`config.mk`:
```
export PLATFORM = ihp-sg13g2
export DESIGN_NAME = edge_event_arbiter
export DESIGN_NICKNAME = d
export VERILOG_FILES = /design/src/rtl/edge_arb_pkg.sv /design/src/rtl/edge_arb_chan.sv /design/src/rtl/edge_event_arbiter.sv
export SDC_FILE = /design/constraint.sdc
export NUM_CORES = 1
export LEC_CHECK = 0
export BUFFER_PORTS_ARGS = -buffer_cell sg13g2_buf_4
export CORE_MARGIN = 25
export CORE_UTILIZATION = 57
export CTS_BUF_LIST = sg13g2_buf_4
export DETAILED_ROUTE_END_ITERATION = 12
export GPL_TIMING_DRIVEN = 0
export PLACE_DENSITY = 0.91
export SLEW_MARGIN = 20
export SYNTH_ARGS = -nofsm -noshare
export SYNTH_HDL_FRONTEND = slang
export SYNTH_SLANG_ARGS = --single-unit
```
`constraint.sdc`:
```
create_clock -name clk -period 2 [get_ports clk]
set_input_delay 0.1 -clock clk [delete_from_list [all_inputs] [get_ports clk]]
set_output_delay 0.1 -clock clk [all_outputs]
set_load 0.01 [all_outputs]
```
`src/rtl/edge_arb_pkg.sv`:
```
// edge_arb_pkg: shared encodings for the edge event arbiter
package edge_arb_pkg;
  localparam logic [1:0] SEL_OFF  = 2'b00;
  localparam logic [1:0] SEL_RISE = 2'b01;
  localparam logic [1:0] SEL_FALL = 2'b10;
  localparam logic [1:0] SEL_BOTH = 2'b11;
  localparam logic EVT_RISE = 1'b1;
  localparam logic EVT_FALL = 1'b0;
  typedef enum logic {ST_IDLE, ST_OFFER} state_t;
endpackage

```
`src/rtl/edge_arb_chan.sv`:
```
// edge_arb_chan: per-channel input stage, edge detect and one-deep pending event
// EDGE_ARB_SYNC_EN selects a two-flop synchronizer instead of a single sampling register.
module edge_arb_chan
  import edge_arb_pkg::*;
(
  input  logic       clk,
  input  logic       rst,
  input  logic       sig,
  input  logic [1:0] sel,
  input  logic       clr,
  input  logic       ovf_clr,
  output logic       pending,
  output logic       etype,
  output logic       ovf
);
  logic stage, prev, rise, qual, take;
`ifdef EDGE_ARB_SYNC_EN
  logic meta;
  always_ff @(posedge clk or posedge rst)
    if (rst) {meta, stage} <= '0;
    else {meta, stage} <= {sig, meta};
`else
  always_ff @(posedge clk or posedge rst)
    if (rst) stage <= 1'b0;
    else stage <= sig;
`endif
  always_comb begin
    rise = stage & ~prev;
    qual = (stage != prev) && ((sel & (rise ? SEL_RISE : SEL_FALL)) != SEL_OFF);
    take = qual & (~pending | clr);
  end
  // a transfer in the same cycle frees the slot, so the new edge is kept instead of overflowing
  always_ff @(posedge clk or posedge rst)
    if (rst) begin
      prev    <= 1'b0;
      pending <= 1'b0;
      etype   <= EVT_FALL;
      ovf     <= 1'b0;
    end else begin
      prev    <= stage;
      pending <= take ? 1'b1 : (clr ? 1'b0 : pending);
      etype   <= take ? (rise ? EVT_RISE : EVT_FALL) : etype;
      ovf     <= (qual & pending & ~clr) ? 1'b1 : (ovf_clr ? 1'b0 : ovf);
    end
endmodule

```
`src/rtl/edge_event_arbiter.sv`:
```
// edge_event_arbiter: round-robin serializer of per-channel edge events onto valid/ready
// EDGE_ARB_SYNC_EN adds a two-flop synchronizer per input (one extra cycle of latency).
module edge_event_arbiter
  import edge_arb_pkg::*;
#(
  parameter int N = 4,
  localparam int IDW = $clog2(N)
) (
  input  logic           clk,
  input  logic           rst,
  input  logic [N-1:0]   sig_in,
  input  logic [2*N-1:0] edge_sel,
  input  logic           evt_ready,
  input  logic           ovf_clr,
  output logic           evt_valid,
  output logic [IDW-1:0] evt_id,
  output logic           evt_type,
  output logic [N-1:0]   ovf
);
  state_t state;
  logic [N-1:0] pending, etype_v, clr_vec, mask;
  logic [IDW-1:0] rr_ptr, nxt_ptr, start, win;
  logic xfer, any;
  int j;
  for (genvar i = 0; i < N; i++) begin : g_chan
    edge_arb_chan u_chan (
      .clk(clk), .rst(rst), .sig(sig_in[i]), .sel(edge_sel[2*i +: 2]),
      .clr(clr_vec[i]), .ovf_clr(ovf_clr),
      .pending(pending[i]), .etype(etype_v[i]), .ovf(ovf[i])
    );
  end
  // on a transfer the next winner is searched from evt_id+1 with the departing channel masked out
  always_comb begin
    xfer    = evt_valid & evt_ready;
    clr_vec = xfer ? (N'(1) << evt_id) : '0;
    nxt_ptr = (int'(evt_id) == N - 1) ? '0 : evt_id + 1'b1;
    start   = xfer ? nxt_ptr : rr_ptr;
    mask    = pending & ~clr_vec;
    any     = |mask;
    win     = '0;
    j       = 0;
    for (int k = N - 1; k >= 0; k--) begin
      j = (int'(start) + k) % N;
      if (mask[j[IDW-1:0]]) win = j[IDW-1:0];
    end
  end
  always_ff @(posedge clk or posedge rst)
    if (rst) begin
      state     <= ST_IDLE;
      evt_valid <= 1'b0;
      evt_id    <= '0;
      evt_type  <= EVT_FALL;
      rr_ptr    <= '0;
    end else if (state == ST_IDLE || xfer) begin
      if (xfer) rr_ptr <= nxt_ptr;
      evt_valid <= any;
      state     <= any ? ST_OFFER : ST_IDLE;
      if (any) begin
        evt_id   <= win;
        evt_type <= etype_v[win];
      end
    end
endmodule

```
`ihp-sg13g2_excerpts/config.mk`:
```
# Some lines of ihp-sg13g2/config.mk
# A value set with ?= is a default, which the design's own settings replace.
export DONT_USE_CELLS += \
sg13g2_lgcp_1 \
sg13g2_sighold \
sg13g2_slgcp_1 \
sg13g2_dfrbp_2
export MIN_ROUTING_LAYER    ?= Metal2
export MAX_ROUTING_LAYER    ?= Metal5
```
`ihp-sg13g2_excerpts/tech.lef`:
```
# Some lines of ihp-sg13g2/lef/sg13g2_tech.lef
LAYER Metal2
  TYPE ROUTING ;
  DIRECTION VERTICAL ;
  PITCH 0.48 ;
  WIDTH 0.20 ;
END Metal2
LAYER Metal3
  TYPE ROUTING ;
  DIRECTION HORIZONTAL ;
  PITCH 0.42 ;
  WIDTH 0.20 ;
END Metal3
LAYER Metal4
  TYPE ROUTING ;
  DIRECTION VERTICAL ;
  PITCH 0.48 ;
  WIDTH 0.20 ;
END Metal4
LAYER Metal5
  TYPE ROUTING ;
  DIRECTION HORIZONTAL ;
  PITCH 0.42 ;
  WIDTH 0.20 ;
END Metal5
# Some lines of ihp-sg13g2/lef/sg13g2_stdcell.lef
SITE CoreSite
  CLASS CORE ;
  SIZE 0.48 BY 3.78 ;
END CoreSite
```
`ihp-sg13g2_excerpts/setRC.tcl`:
```
# Some lines of ihp-sg13g2/setRC.tcl
# kohm/um and pF/um, for estimates until the routed wires are extracted.
set_layer_rc -layer Metal2 -resistance 2.53519E-03 -capacitance 1.69121E-04
set_layer_rc -layer Metal3 -resistance 1.54329E-03 -capacitance 1.82832E-04
set_layer_rc -layer Metal4 -resistance 6.31424E-04 -capacitance 1.66454E-04
set_layer_rc -layer Metal5 -resistance 6.84051E-04 -capacitance 8.57431E-05
set_wire_rc -signal -resistance 2.07259E-03 -capacitance 1.73072E-04
set_wire_rc -clock -resistance 2.48603E-03 -capacitance 1.44812E-04
```
`ihp-sg13g2_excerpts/cells.lib`:
```
/* Excerpt of the cell library that the flow read, with its values unchanged. Cells: for some kinds
   of gate, the type with the most instances after synthesis of run 1. It also covers part of the
   worst setup path after synthesis of run 1. Delay tables are given for some arcs of that path.
   Where several tables fit an arc's edges, the slowest sets its delay; tables that set no delay on
   this path are left out. Other cells, attributes and tables are omitted. */
/* ihp-sg13g2/lib/sg13g2_stdcell_typ_1p20V_25C.lib */
library (sg13g2_stdcell_typ_1p20V_25C) {
  delay_model : table_lookup;
  capacitive_load_unit (1,pf);
  leakage_power_unit : "1pW";
  time_unit : "1ns";
  voltage_unit : "1V";
  nom_temperature : 25;
  nom_voltage : 1.2;
  operating_conditions (sg13g2_stdcell_typ_1p20V_25C) {
    process : 1;
    temperature : 25;
    voltage : 1.2;
  }
  lu_table_template (TIMING_DELAY_7x7ds1) {
    variable_1 : input_net_transition;
    variable_2 : total_output_net_capacitance;
  }
  cell (sg13g2_a21o_1) {
    area : 12.7008;
    pin (X) {
      direction : "output";
      function : "((A1*A2)+B1)";
      timing () {
        related_pin : "A1";
        timing_sense : positive_unate;
        timing_type : combinational;
        when : "!B1";
        cell_rise (TIMING_DELAY_7x7ds1) {
          index_1 ("0.0186, 0.0966, 0.174, 0.3294, 0.6408, 1.263, 2.5074");
          index_2 ("0.001, 0.0234, 0.039, 0.0648, 0.108, 0.18, 0.3");
          values ( \
            "0.0807687, 0.15146, 0.195473, 0.267231, 0.386899, 0.586296, 0.918436", \
            "0.116643, 0.187459, 0.231451, 0.303439, 0.423359, 0.623019, 0.954578", \
            "0.142067, 0.214006, 0.258032, 0.330026, 0.450148, 0.649615, 0.981533", \
            "0.179515, 0.252822, 0.297045, 0.368987, 0.488854, 0.688005, 1.02054", \
            "0.23237, 0.310828, 0.354629, 0.426105, 0.545922, 0.745166, 1.07728", \
            "0.304206, 0.395567, 0.439475, 0.510596, 0.629839, 0.829268, 1.1608", \
            "0.396364, 0.507762, 0.554141, 0.625639, 0.74573, 0.944857, 1.27636" \
          );
        }
      }
    }
    pin (A1) {
      direction : "input";
      capacitance : 0.00271758;
      rise_capacitance : 0.00270998;
      fall_capacitance : 0.00272519;
    }
    pin (A2) {
      direction : "input";
      capacitance : 0.00280734;
      rise_capacitance : 0.00285139;
      fall_capacitance : 0.00276328;
    }
    pin (B1) {
      direction : "input";
      capacitance : 0.00263163;
      rise_capacitance : 0.00269596;
      fall_capacitance : 0.00256731;
    }
  }
  cell (sg13g2_buf_4) {
    area : 14.5152;
    pin (X) {
      direction : "output";
      function : "A";
      timing () {
        related_pin : "A";
        timing_sense : positive_unate;
        timing_type : combinational;
        cell_rise (TIMING_DELAY_7x7ds1) {
          index_1 ("0.0186, 0.0966, 0.174, 0.3294, 0.6408, 1.263, 2.5074");
          index_2 ("0.001, 0.0936, 0.156, 0.2592, 0.432, 0.72, 1.2");
          values ( \
            "0.0708627, 0.146472, 0.190494, 0.262318, 0.382614, 0.582578, 0.915767", \
            "0.112562, 0.189354, 0.233147, 0.305124, 0.425221, 0.625319, 0.958699", \
            "0.142069, 0.221334, 0.264958, 0.336668, 0.456993, 0.657009, 0.989728", \
            "0.186016, 0.270647, 0.313167, 0.384914, 0.504516, 0.704125, 1.03711", \
            "0.250398, 0.343617, 0.387176, 0.458528, 0.576566, 0.774763, 1.10751", \
            "0.343592, 0.452729, 0.497676, 0.567669, 0.685707, 0.882699, 1.21466", \
            "0.476174, 0.609273, 0.659483, 0.731131, 0.84833, 1.04444, 1.3752" \
          );
        }
      }
    }
    pin (A) {
      direction : "input";
      capacitance : 0.00370215;
      rise_capacitance : 0.0038592;
      fall_capacitance : 0.00354511;
    }
  }
  cell (sg13g2_dfrbpq_1) {
    area : 48.9888;
    cell_leakage_power : 510.516;
    pin (Q) {
      direction : "output";
      function : "IQ";
    }
    pin (CLK) {
      direction : "input";
      capacitance : 0.00276968;
      rise_capacitance : 0.00296935;
      fall_capacitance : 0.00253673;
    }
    pin (D) {
      direction : "input";
      capacitance : 0.00141962;
      rise_capacitance : 0.00140953;
      fall_capacitance : 0.00142972;
    }
    pin (RESET_B) {
      direction : "input";
      capacitance : 0.00508666;
      rise_capacitance : 0.00509659;
      fall_capacitance : 0.00507838;
    }
    ff (IQ,IQN) {
      clear : "RESET_B'";
      clocked_on : "CLK";
      next_state : "D";
    }
  }
  cell (sg13g2_inv_1) {
    area : 5.4432;
    cell_leakage_power : 63.0032;
    pin (Y) {
      direction : "output";
      function : "!(A)";
    }
    pin (A) {
      direction : "input";
      capacitance : 0.00286745;
      rise_capacitance : 0.0029192;
      fall_capacitance : 0.00281571;
    }
  }
  cell (sg13g2_nand2_1) {
    area : 7.2576;
    cell_leakage_power : 81.2456;
    pin (Y) {
      direction : "output";
      function : "!(A*B)";
    }
    pin (A) {
      direction : "input";
      capacitance : 0.00288593;
      rise_capacitance : 0.00292764;
      fall_capacitance : 0.00284422;
    }
    pin (B) {
      direction : "input";
      capacitance : 0.00297812;
      rise_capacitance : 0.00309603;
      fall_capacitance : 0.0028602;
    }
  }
  cell (sg13g2_nor2b_1) {
    area : 9.072;
    cell_leakage_power : 130.258;
    pin (Y) {
      direction : "output";
      function : "!(A+!B_N)";
    }
    pin (A) {
      direction : "input";
      capacitance : 0.00292348;
      rise_capacitance : 0.00299738;
      fall_capacitance : 0.00284958;
    }
    pin (B_N) {
      direction : "input";
      capacitance : 0.00226593;
      rise_capacitance : 0.00229613;
      fall_capacitance : 0.00223574;
    }
  }
  cell (sg13g2_o21ai_1) {
    area : 9.072;
    cell_leakage_power : 126.64;
    pin (Y) {
      direction : "output";
      function : "!((A1+A2)*B1)";
    }
    pin (A1) {
      direction : "input";
      capacitance : 0.00337155;
      rise_capacitance : 0.00346418;
      fall_capacitance : 0.00327892;
    }
    pin (A2) {
      direction : "input";
      capacitance : 0.0033406;
      rise_capacitance : 0.00352754;
      fall_capacitance : 0.00315366;
    }
    pin (B1) {
      direction : "input";
      capacitance : 0.00320963;
      rise_capacitance : 0.00329962;
      fall_capacitance : 0.00311964;
    }
  }
}
```
# After elaboration in Yosys (flattened, before gate mapping)
# Index checks and enable logic that the tools add are counted.
# totals
ff_bits	27
latch_bits	0
mem_bits_rw	0
mem_bits_ro	0
output_inout_bits	8
word_cells	138
memories	0
# op_classes
add_sub_neg	4
multipliers	0
div_mod_pow	0
n_lt_le_gt_ge	5
n_eq_ne	5
shift	1
muxes	39
n_bitwise	40
n_reduce_logical	19
# op_table
operator	count
$reduce_bool A2 Y1	12
$mux W1	23
$mux W2	10
$and A1 B1 Y1	17
$lt A2 B3 Y1 const B	5
$not A1 Y1	13
$bmux W1 S2	5
$and A2 B2 Y2	4
$add A2 B1 Y2 const B	2
$add A2 B2 Y2 const B	2
$and A4 B4 Y4	1
$logic_and A1 B1 Y1	4
$mux W4	1
$ne A1 B1 Y1	4
$not A4 Y4	1
$or A1 B1 Y1	4
$reduce_or A4 Y1	1
$shl A1 B2 Y4 const A	1
$eq A2 B1 Y1 const B	1
$reduce_and A2 Y1	1
$logic_or A1 B1 Y1	1

# Logic depth before layout (Yosys ltp)
# Gate-level depths: netlist of run 1.
# logic_depth
depth_word	12
ltp_mapped	9

# By module
# Synthesis of run 1 repeated with hierarchy kept, for this count alone.
# hier_totals
hier_cells	138
area_unflattened_um2	2393.1
# modules_own_cells
mod	instances	cells_per_inst	area_per_inst_um2	seq_area_each_um2
edge_arb_chan	4	19	372.0	244.9
edge_event_arbiter	1	62	905.3	293.9

# Worst setup path after synthesis of run 1
# OpenSTA, ideal clock, no wires.
# synth_path
kind	register to register
start	reg evt_valid
end	reg evt_type
arrival_time_ps	1285
required_ps	1876
setup_slack_ps	591
stages_incl_launch_ff	10
n_path_buf	1
synth_period_minus_slack_ps	1409
cell_sequence	dfrbpq_1 > a21o_1 > and2_1 > buf_4 > mux2_1 > a22oi_1 > a21oi_2 > o21ai_1 > a21oi_1 > or4_1
# synth_between
elab_chain_len	12
word_cells_on_any_way	25
classes_between	add/sub (3); mux (16); bitwise (3); reduce/logical (3)
# synth_rtl
element	line	source
start, declared	edge_event_arbiter.sv:15	output logic evt_valid,
start signal, assigned	edge_event_arbiter.sv:56	evt_valid <= any;
$and A1 B1 Y1 (*)	edge_event_arbiter.sv:34	xfer = evt_valid & evt_ready;
branches (longest 11 deep; another with $add A2 B2 Y2)	-	
end signal, assigned	edge_event_arbiter.sv:60	evt_type <= etype_v[win];
end, declared	edge_event_arbiter.sv:17	output logic evt_type,
# Every way passes the cells marked *. The select of a mux whose other input is x is not followed.
# A chain may end at the register's enable or synchronous reset.

# Worst setup path after layout of run 1
# layout_path
start	reg evt_id[0]
end	reg evt_type
# layout_between
elab_chain_len	12
word_cells_on_any_way	27
classes_between	add/sub (4); eq/ne (1); shift (1); mux (17); bitwise (2); reduce/logical (2)
# layout_rtl
element	line	source
start, declared	edge_event_arbiter.sv:16	output logic [IDW-1:0] evt_id,
start signal, assigned	edge_event_arbiter.sv:59	evt_id <= win;
$add A2 B1 Y2, or another cell as far along	edge_event_arbiter.sv:36	nxt_ptr = (int'(evt_id) == N - 1) ? '0 : evt_id + 1'b1;
$mux W2 / $mux W4 (equally long branches)	edge_event_arbiter.sv:36, edge_event_arbiter.sv:35	
$mux W2 / $not A4 Y4 (equally long branches)	-	
$add A2 B2 Y2 / $and A4 B4 Y4 (equally long branches)	edge_event_arbiter.sv:43, edge_event_arbiter.sv:38	
$bmux W1 S2	edge_event_arbiter.sv:44	if (mask[j[IDW-1:0]]) win = j[IDW-1:0];
$mux W1 (not written as such)	edge_event_arbiter.sv:44	
$mux W2 (4 in series)	edge_event_arbiter.sv:44	
$bmux W1 S2	edge_event_arbiter.sv:60	
$mux W1 (not written as such)	edge_event_arbiter.sv:60	
# Several ways; a longest one is shown, not always the timed one. The select of a mux whose other input is x is not followed.

# The excerpt's cells in the synthesized netlist of run 1
# synth_cell_usage
cell_type	count	total_area_um2
dfrbpq_1	26	1273.7
o21ai_1	14	127.0
nand2_1	10	72.6
nor2b_1	9	81.6
inv_1	9	49.0
a21o_1	3	38.1
buf_4	1	14.5
other types (24)	65	707.4
all cells	137	2363.9

# Slew, load and delay along the worst setup path after synthesis of run 1
# OpenSTA, ideal clock, no wires.
# synth_path_start
kind	register to register
launch_clock_arrival_ns	0.0000
# synth_path_arcs
cell_type	pins	edges	input_transition_ns	fanout	load_cap_pF	arc_delay_ns	out_arrival_ns
dfrbpq_1	CLK to Q	rise to rise	0.0000	9	0.0359	0.2471	0.2471
a21o_1	A1 to X	rise to rise	0.1532	3	0.0081	0.1579	0.4050
and2_1	A to X	rise to rise	0.0506	1	0.0039	0.0884	0.4934
buf_4	A to X	rise to rise	0.0308	7	0.0230	0.0954	0.5887
mux2_1	S to X	rise to fall	0.0404	1	0.0031	0.1542	0.7429
a22oi_1	A1 to Y	fall to rise	0.0369	1	0.0062	0.0913	0.8342
a21oi_2	A2 to Y	rise to fall	0.0940	4	0.0113	0.0918	0.9260
o21ai_1	A2 to Y	fall to rise	0.0673	1	0.0031	0.0920	1.0180
a21oi_1	A2 to Y	rise to fall	0.0742	1	0.0026	0.0713	1.0893
or4_1	A to X	fall to fall	0.0418	1	0.0014	0.1958	1.2851
# synth_capture
arrival_time_ns	1.2851
required_ns	1.8761
setup_slack_ns	0.5910

==> out/results.tsv, run 1 <==
metric	value	unit
status	complete, no violations	
ant diodes	0	
DRT Pass-1 Iters	4	
# nets final	193	
syn nets	153	
Place WS	0.416	ns
Max Clk Rate	620	MHz
DIE AREA	0.0131	mm²
CP Capture Type	flop	
initial core utilization	0.612	
overflow left after global routing	0	
Tapcells	0	
Clock Sinks	26	
fin crit share	0.806	
sequential fraction of the synthesis area	0.539	
warnings from Yosys	1	
setup violators final	0	
worst path bufs/invs	2	
Layout Utilization	0.749	
worst path cell trace	buf_1 -> xor2_1 -> o21ai_1 -> inv_2 -> or4_1 -> a21o_2 -> o21ai_1 -> a21oi_1 -> or4_1	
most frequent cell after synthesis	dfrbpq_1	
port bufs	23	
Max Transition Viols Final	0	
Resize count post-CTS	0	
setup ws final	0.387	ns
Min-Delay Path Depth	3	
largest net degree at the start of global routing	9	
Mapped Cells	137	
R2R Setup Slk	0.39	ns
CP max FO	8	
Seq cells post-synth	26	
CP peak stage delay	0.21	ns
P per Cell Area	623	mW/mm²
Top FF cell, synth	dfrbpq_1	
post-route antenna net violation count	0	
mapped cell area	0.00236	mm²
CTS root buffer	buf_4	
synthesized area per cell	17.3	µm²
Max H-tree Level	2	
top cells by area, synth	dfrbpq_1 54%, mux2_1 5.4%, o21ai_1 5.4%, nor2b_1 3.5%, nand2_1 3.1%	
CP delay by family, top	compound AO/OA/AOI/OAI gates	
Yosys top cell by area	dfrbpq_1	
Critical Path RT	2.08	ns
WP data arrival	1.69	ns
clk buf depth	2	
initial antenna violation count	0	
via density per instance	6.08	
DR iter-0 viols	100	
Fillers	181	
worst setup path start	evt_id[0]	
maxcap violations	0	
Tightest Hold Check Type	input pin to flop	
Cell variety after synth	31	
static leakage	79.0	nW
top-area cell type share of the netlist area	0.539	
Final Hold Fails	0	
RR Endpoint	evt_type	
area of the multi-input gates	991	µm²
final wirelength	4.21	mm
post-DP HPWL	3.38	mm
RD Place Congestion	0.501	
Startpoint Class	flop	
HP Start	ovf_clr	
vias in the first global route	1147	
wire per inst	23.8	µm
Die Ht	114	µm
clk_skew	0.00173	ns
Synth-to-Final Area Change	22.3	%
most instantiated cells after synthesis	26 x dfrbpq_1, 14 x o21ai_1, 10 x nand2_1	
first-pass GRT wire length	6.98	mm
slew margin rel.	0.913	
gr usage total	0.0500	
Worst-path clk slew	0.05	ns
critical path type	flop to flop	
RR Startpoint	evt_id[0]	
CTS Buf Count	5	
Final min period	1.61	ns
IO Pins	24	
unrepaired setup endpoints after global routing	no	
pins over their fanout limit	0	
Reg area	0.00127	mm²
share of cells above drive strength 1	0.192	
Endpoint, Worst Hold	g_chan[2].u_chan.ovf	
TritonCTS clock tree	done	
Peak VDD IR	5.06	mV
area of the core	0.00386	mm²
Setup TNS Final	0	ns
FP Rows	16	
R2R cell count	9	
worst skew pair latency	0.19	ns
DRC	0	
total vias in the final route	1077	
Worst Tran Pin Value	0.219	ns
# Post-CTS Setup Buffers	0	
Slowest cell on crit path	or4_1	
die width	114	µm
worst max-delay path by stage:
stage | to | slack [ns] | cells past startpoint
finish | evt_type | 0.39 | 9
CTS | evt_type | 0.40 | 9
global placement | evt_type | 0.49 | 8
global route | evt_type | 0.19 | 9
detailed placement | evt_type | 0.42 | 9
floorplan | evt_type | 0.59 | 9
state kept, by name, summed over array words and instances (netlist names):
signal,flops
evt_id,2
evt_type,1
g_chan.u_chan.pending,4
g_chan.u_chan.stage,4
evt_valid,1
g_chan.u_chan.prev,4
rr_ptr,2
g_chan.u_chan.etype,4
g_chan.u_chan.ovf,4
report_power, final:
| group | internal, mW | switching (mW) |
|---|---|---|
| logic | 0.307 | 0.322 |
| clock network | 0.0954 | 0.110 |
| registers | 0.898 | 0.0701 |
cell type report:
| type | instances | share of cell area |
|---|---|---|
| multi-input combinational | 96 | 0.343 |
| clock inverter | 2 | 0.00377 |
| sequential | 26 | 0.441 |
| clock buffer | 5 | 0.0251 |
| inverter | 10 | 0.0195 |
| timing repair buffer | 33 | 0.153 |
| buffer | 5 | 0.0151 |
per-stage QoR:
stage               total power, mW  hold WS (ns)  area [µm²]  cells
global placement               1.57         0.192        2700    160
finish                         1.80         0.123        2890    177
global route                   1.92         0.128        2890    177
detailed placement             1.60         0.192        2740    166
CTS                            1.81         0.121        2890    177
floorplan                      1.40         0.132        2360    137
layer usage:
metal	GRT usage	vias to the layer above	wire, µm
Metal1	-	568	-
Metal2	0.130	482	2260
Metal3	0.0762	25	1840
Metal4	0	2	107
Metal5	0	-	6
worst register-to-register path: stages, from the launching register on:
cell and delay, ns:
dfrbpq_1 0.20, buf_1 0.17, xor2_1 0.10, o21ai_1 0.19
inv_2 0.09, or4_1 0.21, a21o_2 0.16, o21ai_1 0.10
a21oi_1 0.08, or4_1 0.20
timing repair:
action / 4_1_cts / 5_1_grt
hold endpoints to repair: 4 / 0
hold buffers: 4 / 0
endpoints found under the setup margin: 0 / 0
kinds of logic (layout without fill, tap and decap cells):
logic type,Yosys count,in the layout,share of synthesized area
buffers and inverters,15,55,0.0422
AND/OR/NAND/NOR,55,55,0.210
multiplexers,8,8,0.0622
AO/OA/AOI/OAI,31,31,0.135
flip-flops,26,26,0.539
XOR/XNOR,2,2,0.0123
cells in the final DEF, fill, tap and decap left out, types with 4 or more instances in the layout:
master	Yosys	layout
a21oi_1	5	5
o21ai_1	14	14
nor2b_1	9	9
mux2_1	7	7
buf_1	4	10
nand2b_1	6	6
a22oi_1	6	6
dfrbpq_1	26	26
nor2_1	8	8
nand2_1	10	10
buf_4	1	29
and2_1	6	6
inv_1	9	11
dlygate4sd3_1	0	4
(Power assumes the default switching activity.)
==> run 2: changes to the inputs <==
- clock period: 2 -> 1.56 ns (I/O delays scaled with it)
==> out/results.tsv, run 2 (synthesis results as in run 1) <==
metric	value	unit
status	complete, no violations	
Post-Layout Cell Count	186	
total vias in the final route	1110	
Die Ht	114	µm
Tightest Hold Check Type	input pin to flop	
via density per instance	5.97	
# nets final	202	
Metal4 WL	75	µm
static leakage	76.0	nW
share of cells above drive strength 1	0.226	
final wirelength	4.40	mm
CP max FO	7	
Placed Area	0.00274	mm²
pins over their fanout limit	0	
worst skew pair latency	0.19	ns
Clk pwr share	0.109	
Layout Utilization	0.778	
GR Layer Usage Metal2	0.133	
Metal3 Track Usage GR	0.0777	
DRT Pass-1 Iters	4	
post-DP HPWL	3.38	mm
Worst Tran Pin Value	0.216	ns
slew margin rel.	0.914	
RR Startpoint	evt_valid	
Metal3 Wirelength	1.89	mm
R2R cell count	10	
Max Clk Rate	660	MHz
first-pass GRT wire length	7.11	mm
TritonCTS clock tree	done	
Critical Path RT	1.64	ns
CTS Buf Count	5	
DIE AREA	0.0131	mm²
P per Cell Area	798	mW/mm²
Metal2 wire length	2.43	mm
fin crit share	0.971	
gr usage total	0.0511	
clk_skew	0.00159	ns
initial antenna violation count	0	
Peak VDD IR	6.56	mV
post-route antenna net violation count	0	
area of the core	0.00386	mm²
Net Sw Frac	0.281	
vias in the first global route	1165	
DRC	0	
ant diodes	0	
Fillers	164	
HP Start	ovf_clr	
Final min period	1.52	ns
Pwr Total	2.40	mW
Final Hold Fails	0	
maxcap violations	0	
overflow left after global routing	0	
die width	114	µm
gr busiest metal	Metal2	
Worst-path clk slew	0.05	ns
RD Place Congestion	0.501	
IO Pins	24	
most frequent cells in the layout	29 x buf_4, 23 x dfrbpq_1, 15 x buf_1	
RR Endpoint	evt_type	
Clock Sinks	26	
FP Rows	16	
DR iter-0 viols	105	
port bufs	23	
CTS root buffer	buf_4	
P_int	1.72	mW
Inst Count DP	166	
Finished Cell Area	0.00300	mm²
fraction of power consumed by sequential logic	0.522	
initial core utilization	0.612	
CP Capture Type	flop	
Metal4 usage	0	
critical path type	flop to flop	
sw power	0.675	mW
Min-Delay Path Depth	3	
combinational fraction of design power	0.369	
Synth-to-Final Area Change	27.0	%
wire per inst	23.7	µm
Max H-tree Level	2	
Max Transition Viols Final	0	
R2R Setup Slk	0.04	ns
Tapcells	0	
Startpoint Class	flop	
setup violators final	0	
commonest non-fill, non-tap cell in the layout	buf_4	
clk buf depth	2	
largest net degree at the start of global routing	9	
WP data arrival	1.60	ns
Endpoint, Worst Hold	g_chan[2].u_chan.ovf	
Setup TNS Final	0	ns
==> run 2: cell count changes in the layout (fill, tap and decap cells not counted) <==
cell / previous run / this run
a21oi_1: 5 / 4
a21oi_2: 1 / 2
buf_1: 10 / 15
buf_2: 0 / 2
buf_8: 0 / 2
dfrbpq_1: 26 / 23
dfrbpq_2: 0 / 3
==> run 2: power by group through the flow <==
stage / clock network, mW / registers, mW / logic [mW]
floorplan: 0 / 1.25 / 0.550
global placement: 0 / 1.26 / 0.742
detailed placement: 0 / 1.25 / 0.798
CTS: 0.268 / 1.24 / 0.828
global route: 0.290 / 1.27 / 0.980
finish: 0.261 / 1.25 / 0.884
==> run 2: layer usage <==
metal   vias up  part of all wire
Metal5        -                 0
Metal4        0             0.017
Metal3       17              0.43
Metal2      505              0.55
Metal1      588                 -
==> run 2: worst max-delay path by stage <==
stage | cells past startpoint | startpoint | slack, ns | to
after floorplan | 9 | evt_valid | 0.15 | evt_type
after global placement | 8 | evt_id[0] | 0.05 | evt_type
after detailed placement | 9 | evt_id[0] | -0.02 | evt_type
after CTS | 9 | evt_id[0] | 0.05 | evt_type
after global routing | 10 | evt_valid | -0.02 | evt_type
final | 10 | evt_valid | 0.04 | evt_type
==> run 2: timing repair <==
action	4_1_cts	5_1_grt
endpoints found under the hold margin	4	0
setup buffers	3	6
hold buffers	4	0
gates resized for setup	2	9
endpoints found under the setup margin	1	1
cloned	0	0
pin swaps	3	6
==> run 2: critical path, stage by stage (launching register included) <==
cell and delay [ns]:
dfrbpq_2 0.20, buf_8 0.08, buf_1 0.07, nand4_1 0.15, and2_1 0.16, mux2_1 0.13, a22oi_1 0.10, a21oi_2 0.11
o21ai_1 0.13, a21oi_2 0.08, or4_1 0.19
==> run 2: cell type report <==
| type | instances | area [µm²] | share of cell area |
|---|---|---|---|
| Timing Repair Buffer | 42 | 544 | 0.181 |
| Multi-Input combinational cell | 96 | 996 | 0.332 |
| Clock inverter | 2 | 10.9 | 0.00363 |
| Sequential cell | 26 | 1280 | 0.426 |
| Inverter | 10 | 56.2 | 0.0187 |
| Buffer | 5 | 43.5 | 0.0145 |
| Clock buffer | 5 | 72.6 | 0.0242 |
==> run 2: per-stage QoR <==
step | hold slack, ns | worst slack [ns]
2_1_floorplan | 0.110 | 0.151
3_5_place_dp | 0.170 | -0.0237
3_3_place_gp | 0.170 | 0.0464
4_1_cts | 0.0995 | 0.0450
5_1_grt | 0.106 | -0.0165
6_report | 0.103 | 0.0448
==> run 3: changes to the inputs <==
- MAX_ROUTING_LAYER: not set -> Metal4
==> out/results.tsv, run 3 (synthesis results as in run 1) <==
metric	value	unit
Clk pwr share	0.109	
critical path type	flop to flop	
post-DP HPWL	3.38	mm
initial core utilization	0.612	
Metal3 Wirelength	1.89	mm
gr usage total	0.0712	
status	complete, no violations	
Clock Sinks	26	
worst path bufs/invs	2	
WP data arrival	1.58	ns
first-pass GRT wire length	7.15	mm
CP delay by family, top	simple AND/OR/NAND/NOR gates	
Worst-path clk slew	0.05	ns
most frequent cells in the layout	29 x buf_4, 23 x dfrbpq_1, 15 x buf_1	
DRC	0	
CP Capture Type	flop	
IO Pins	24	
combinational fraction of design power	0.368	
DIE AREA	0.0131	mm²
area of the core	0.00386	mm²
RD Place Congestion	0.619	
overflow left after global routing	0	
commonest non-fill, non-tap cell in the layout	buf_4	
Metal4 WL	76	µm
Crit path top cell by count	a21oi_2	
Die Ht	114	µm
Startpoint Class	flop	
Synth-to-Final Area Change	27.0	%
worst path cell trace	buf_8 -> buf_1 -> nand4_1 -> and2_1 -> mux2_1 -> a22oi_1 -> a21oi_2 -> o21ai_1 -> a21oi_2 -> or4_1	
WHS	0.108	ns
vias in the first global route	1177	
via density per instance	5.96	
Net Sw Frac	0.281	
area of the multi-input gates	996	µm²
R2R Setup Slk	0.06	ns
total vias in the final route	1109	
fraction of power consumed by sequential logic	0.522	
ant diodes	0	
worst skew pair latency	0.19	ns
share of cells above drive strength 1	0.226	
die width	114	µm
Max Transition Viols Final	0	
clk buf depth	2	
post-route antenna net violation count	0	
FP Rows	16	
Reg area	0.00128	mm²
Max Clk Rate	668	MHz
port bufs	23	
Metal2 wire length	2.42	mm
Worst Tran Pin Value	0.216	ns
final wirelength	4.39	mm
Tightest Hold Check Type	input pin to flop	
CP max FO	7	
Layout Utilization	0.778	
DR iter-0 viols	109	
Slowest cell on crit path	dfrbpq_2	
CP peak stage delay	0.20	ns
TritonCTS clock tree	done	
CTS root buffer	buf_4	
Peak VDD IR	6.52	mV
DRT Pass-1 Iters	4	
clk_skew	0.00199	ns
Tapcells	0	
maxcap violations	0	
fin crit share	0.959	
CTS Buf Count	5	
Placed Area	0.00274	mm²
Fillers	164	
pins over their fanout limit	0	
wire per inst	23.6	µm
Critical Path RT	1.64	ns
# nets final	202	
Final min period	1.50	ns
static leakage	76.0	nW
largest net degree at the start of global routing	9	
Final Hold Fails	0	
setup violators final	0	
P_int	1.72	mW
Finished Cell Area	0.00300	mm²
slew margin rel.	0.914	
Max H-tree Level	2	
P per Cell Area	798	mW/mm²
initial antenna violation count	0	
sw power	0.674	mW
==> run 3: what timing repair did <==
| item | in CTS | in global routing |
|---|---|---|
| pin swaps | 3 | 6 |
| hold endpoints to repair | 4 | 0 |
| setup endpoints to repair | 1 | 1 |
| gates resized for setup | 2 | 9 |
| setup buffers | 3 | 6 |
| hold buffers | 4 | 0 |
==> run 3: routing by layer <==
metal | global-route usage | part of all wire | up-vias
Metal3 | 0.0782 | 0.43 | 21
Metal4 | 0 | 0.017 | 0
Metal5 | - | 0 | -
Metal2 | 0.133 | 0.55 | 501
Metal1 | - | - | 587
==> run 3: path summary, 6_finish.rpt <==
kind,to,from,depth (start not counted)
max,evt_type,evt_valid,10
min,g_chan[2].u_chan.ovf,ovf_clr,3
max reg2reg,evt_type,evt_valid,10
min reg2reg,g_chan[0].u_chan.prev,g_chan[0].u_chan.stage,0
max in group asynchronous,g_chan[1].u_chan.stage,rst,4
min in group asynchronous,evt_id[0],rst,3
==> run 3: worst min-delay path: stages <==
cell	delay [ns]
buf_4	0.07
nand2b_1	0.07
o21ai_1	0.05
==> run 3: power by group through the flow <==
stage	sequential [mW]	clock (mW)	combinational [mW]
2_1_floorplan	1.25	0	0.550
3_3_place_gp	1.26	0	0.742
6_report	1.25	0.262	0.883
4_1_cts	1.24	0.268	0.828
3_5_place_dp	1.25	0	0.798
5_1_grt	1.27	0.291	0.980
==> run 3: cell type report <==
cell class / instances / area share
buffer: 5 / 0.0145
clock buffer: 5 / 0.0242
clock inverter: 2 / 0.00363
inverter: 10 / 0.0187
multi-input combinational: 96 / 0.332
sequential: 26 / 0.426
timing repair buffer: 42 / 0.181
==> run 3: through the flow <==
stage	std cells	TNS, ns	worst slack (ns)	power (mW)
floorplan	137	0	0.151	1.80
global placement	160	0	0.0464	2.01
global route	186	-0.0165	-0.0165	2.54
finish	186	0	0.0632	2.40
detailed placement	166	-0.0237	-0.0237	2.05
CTS	180	0	0.0450	2.34
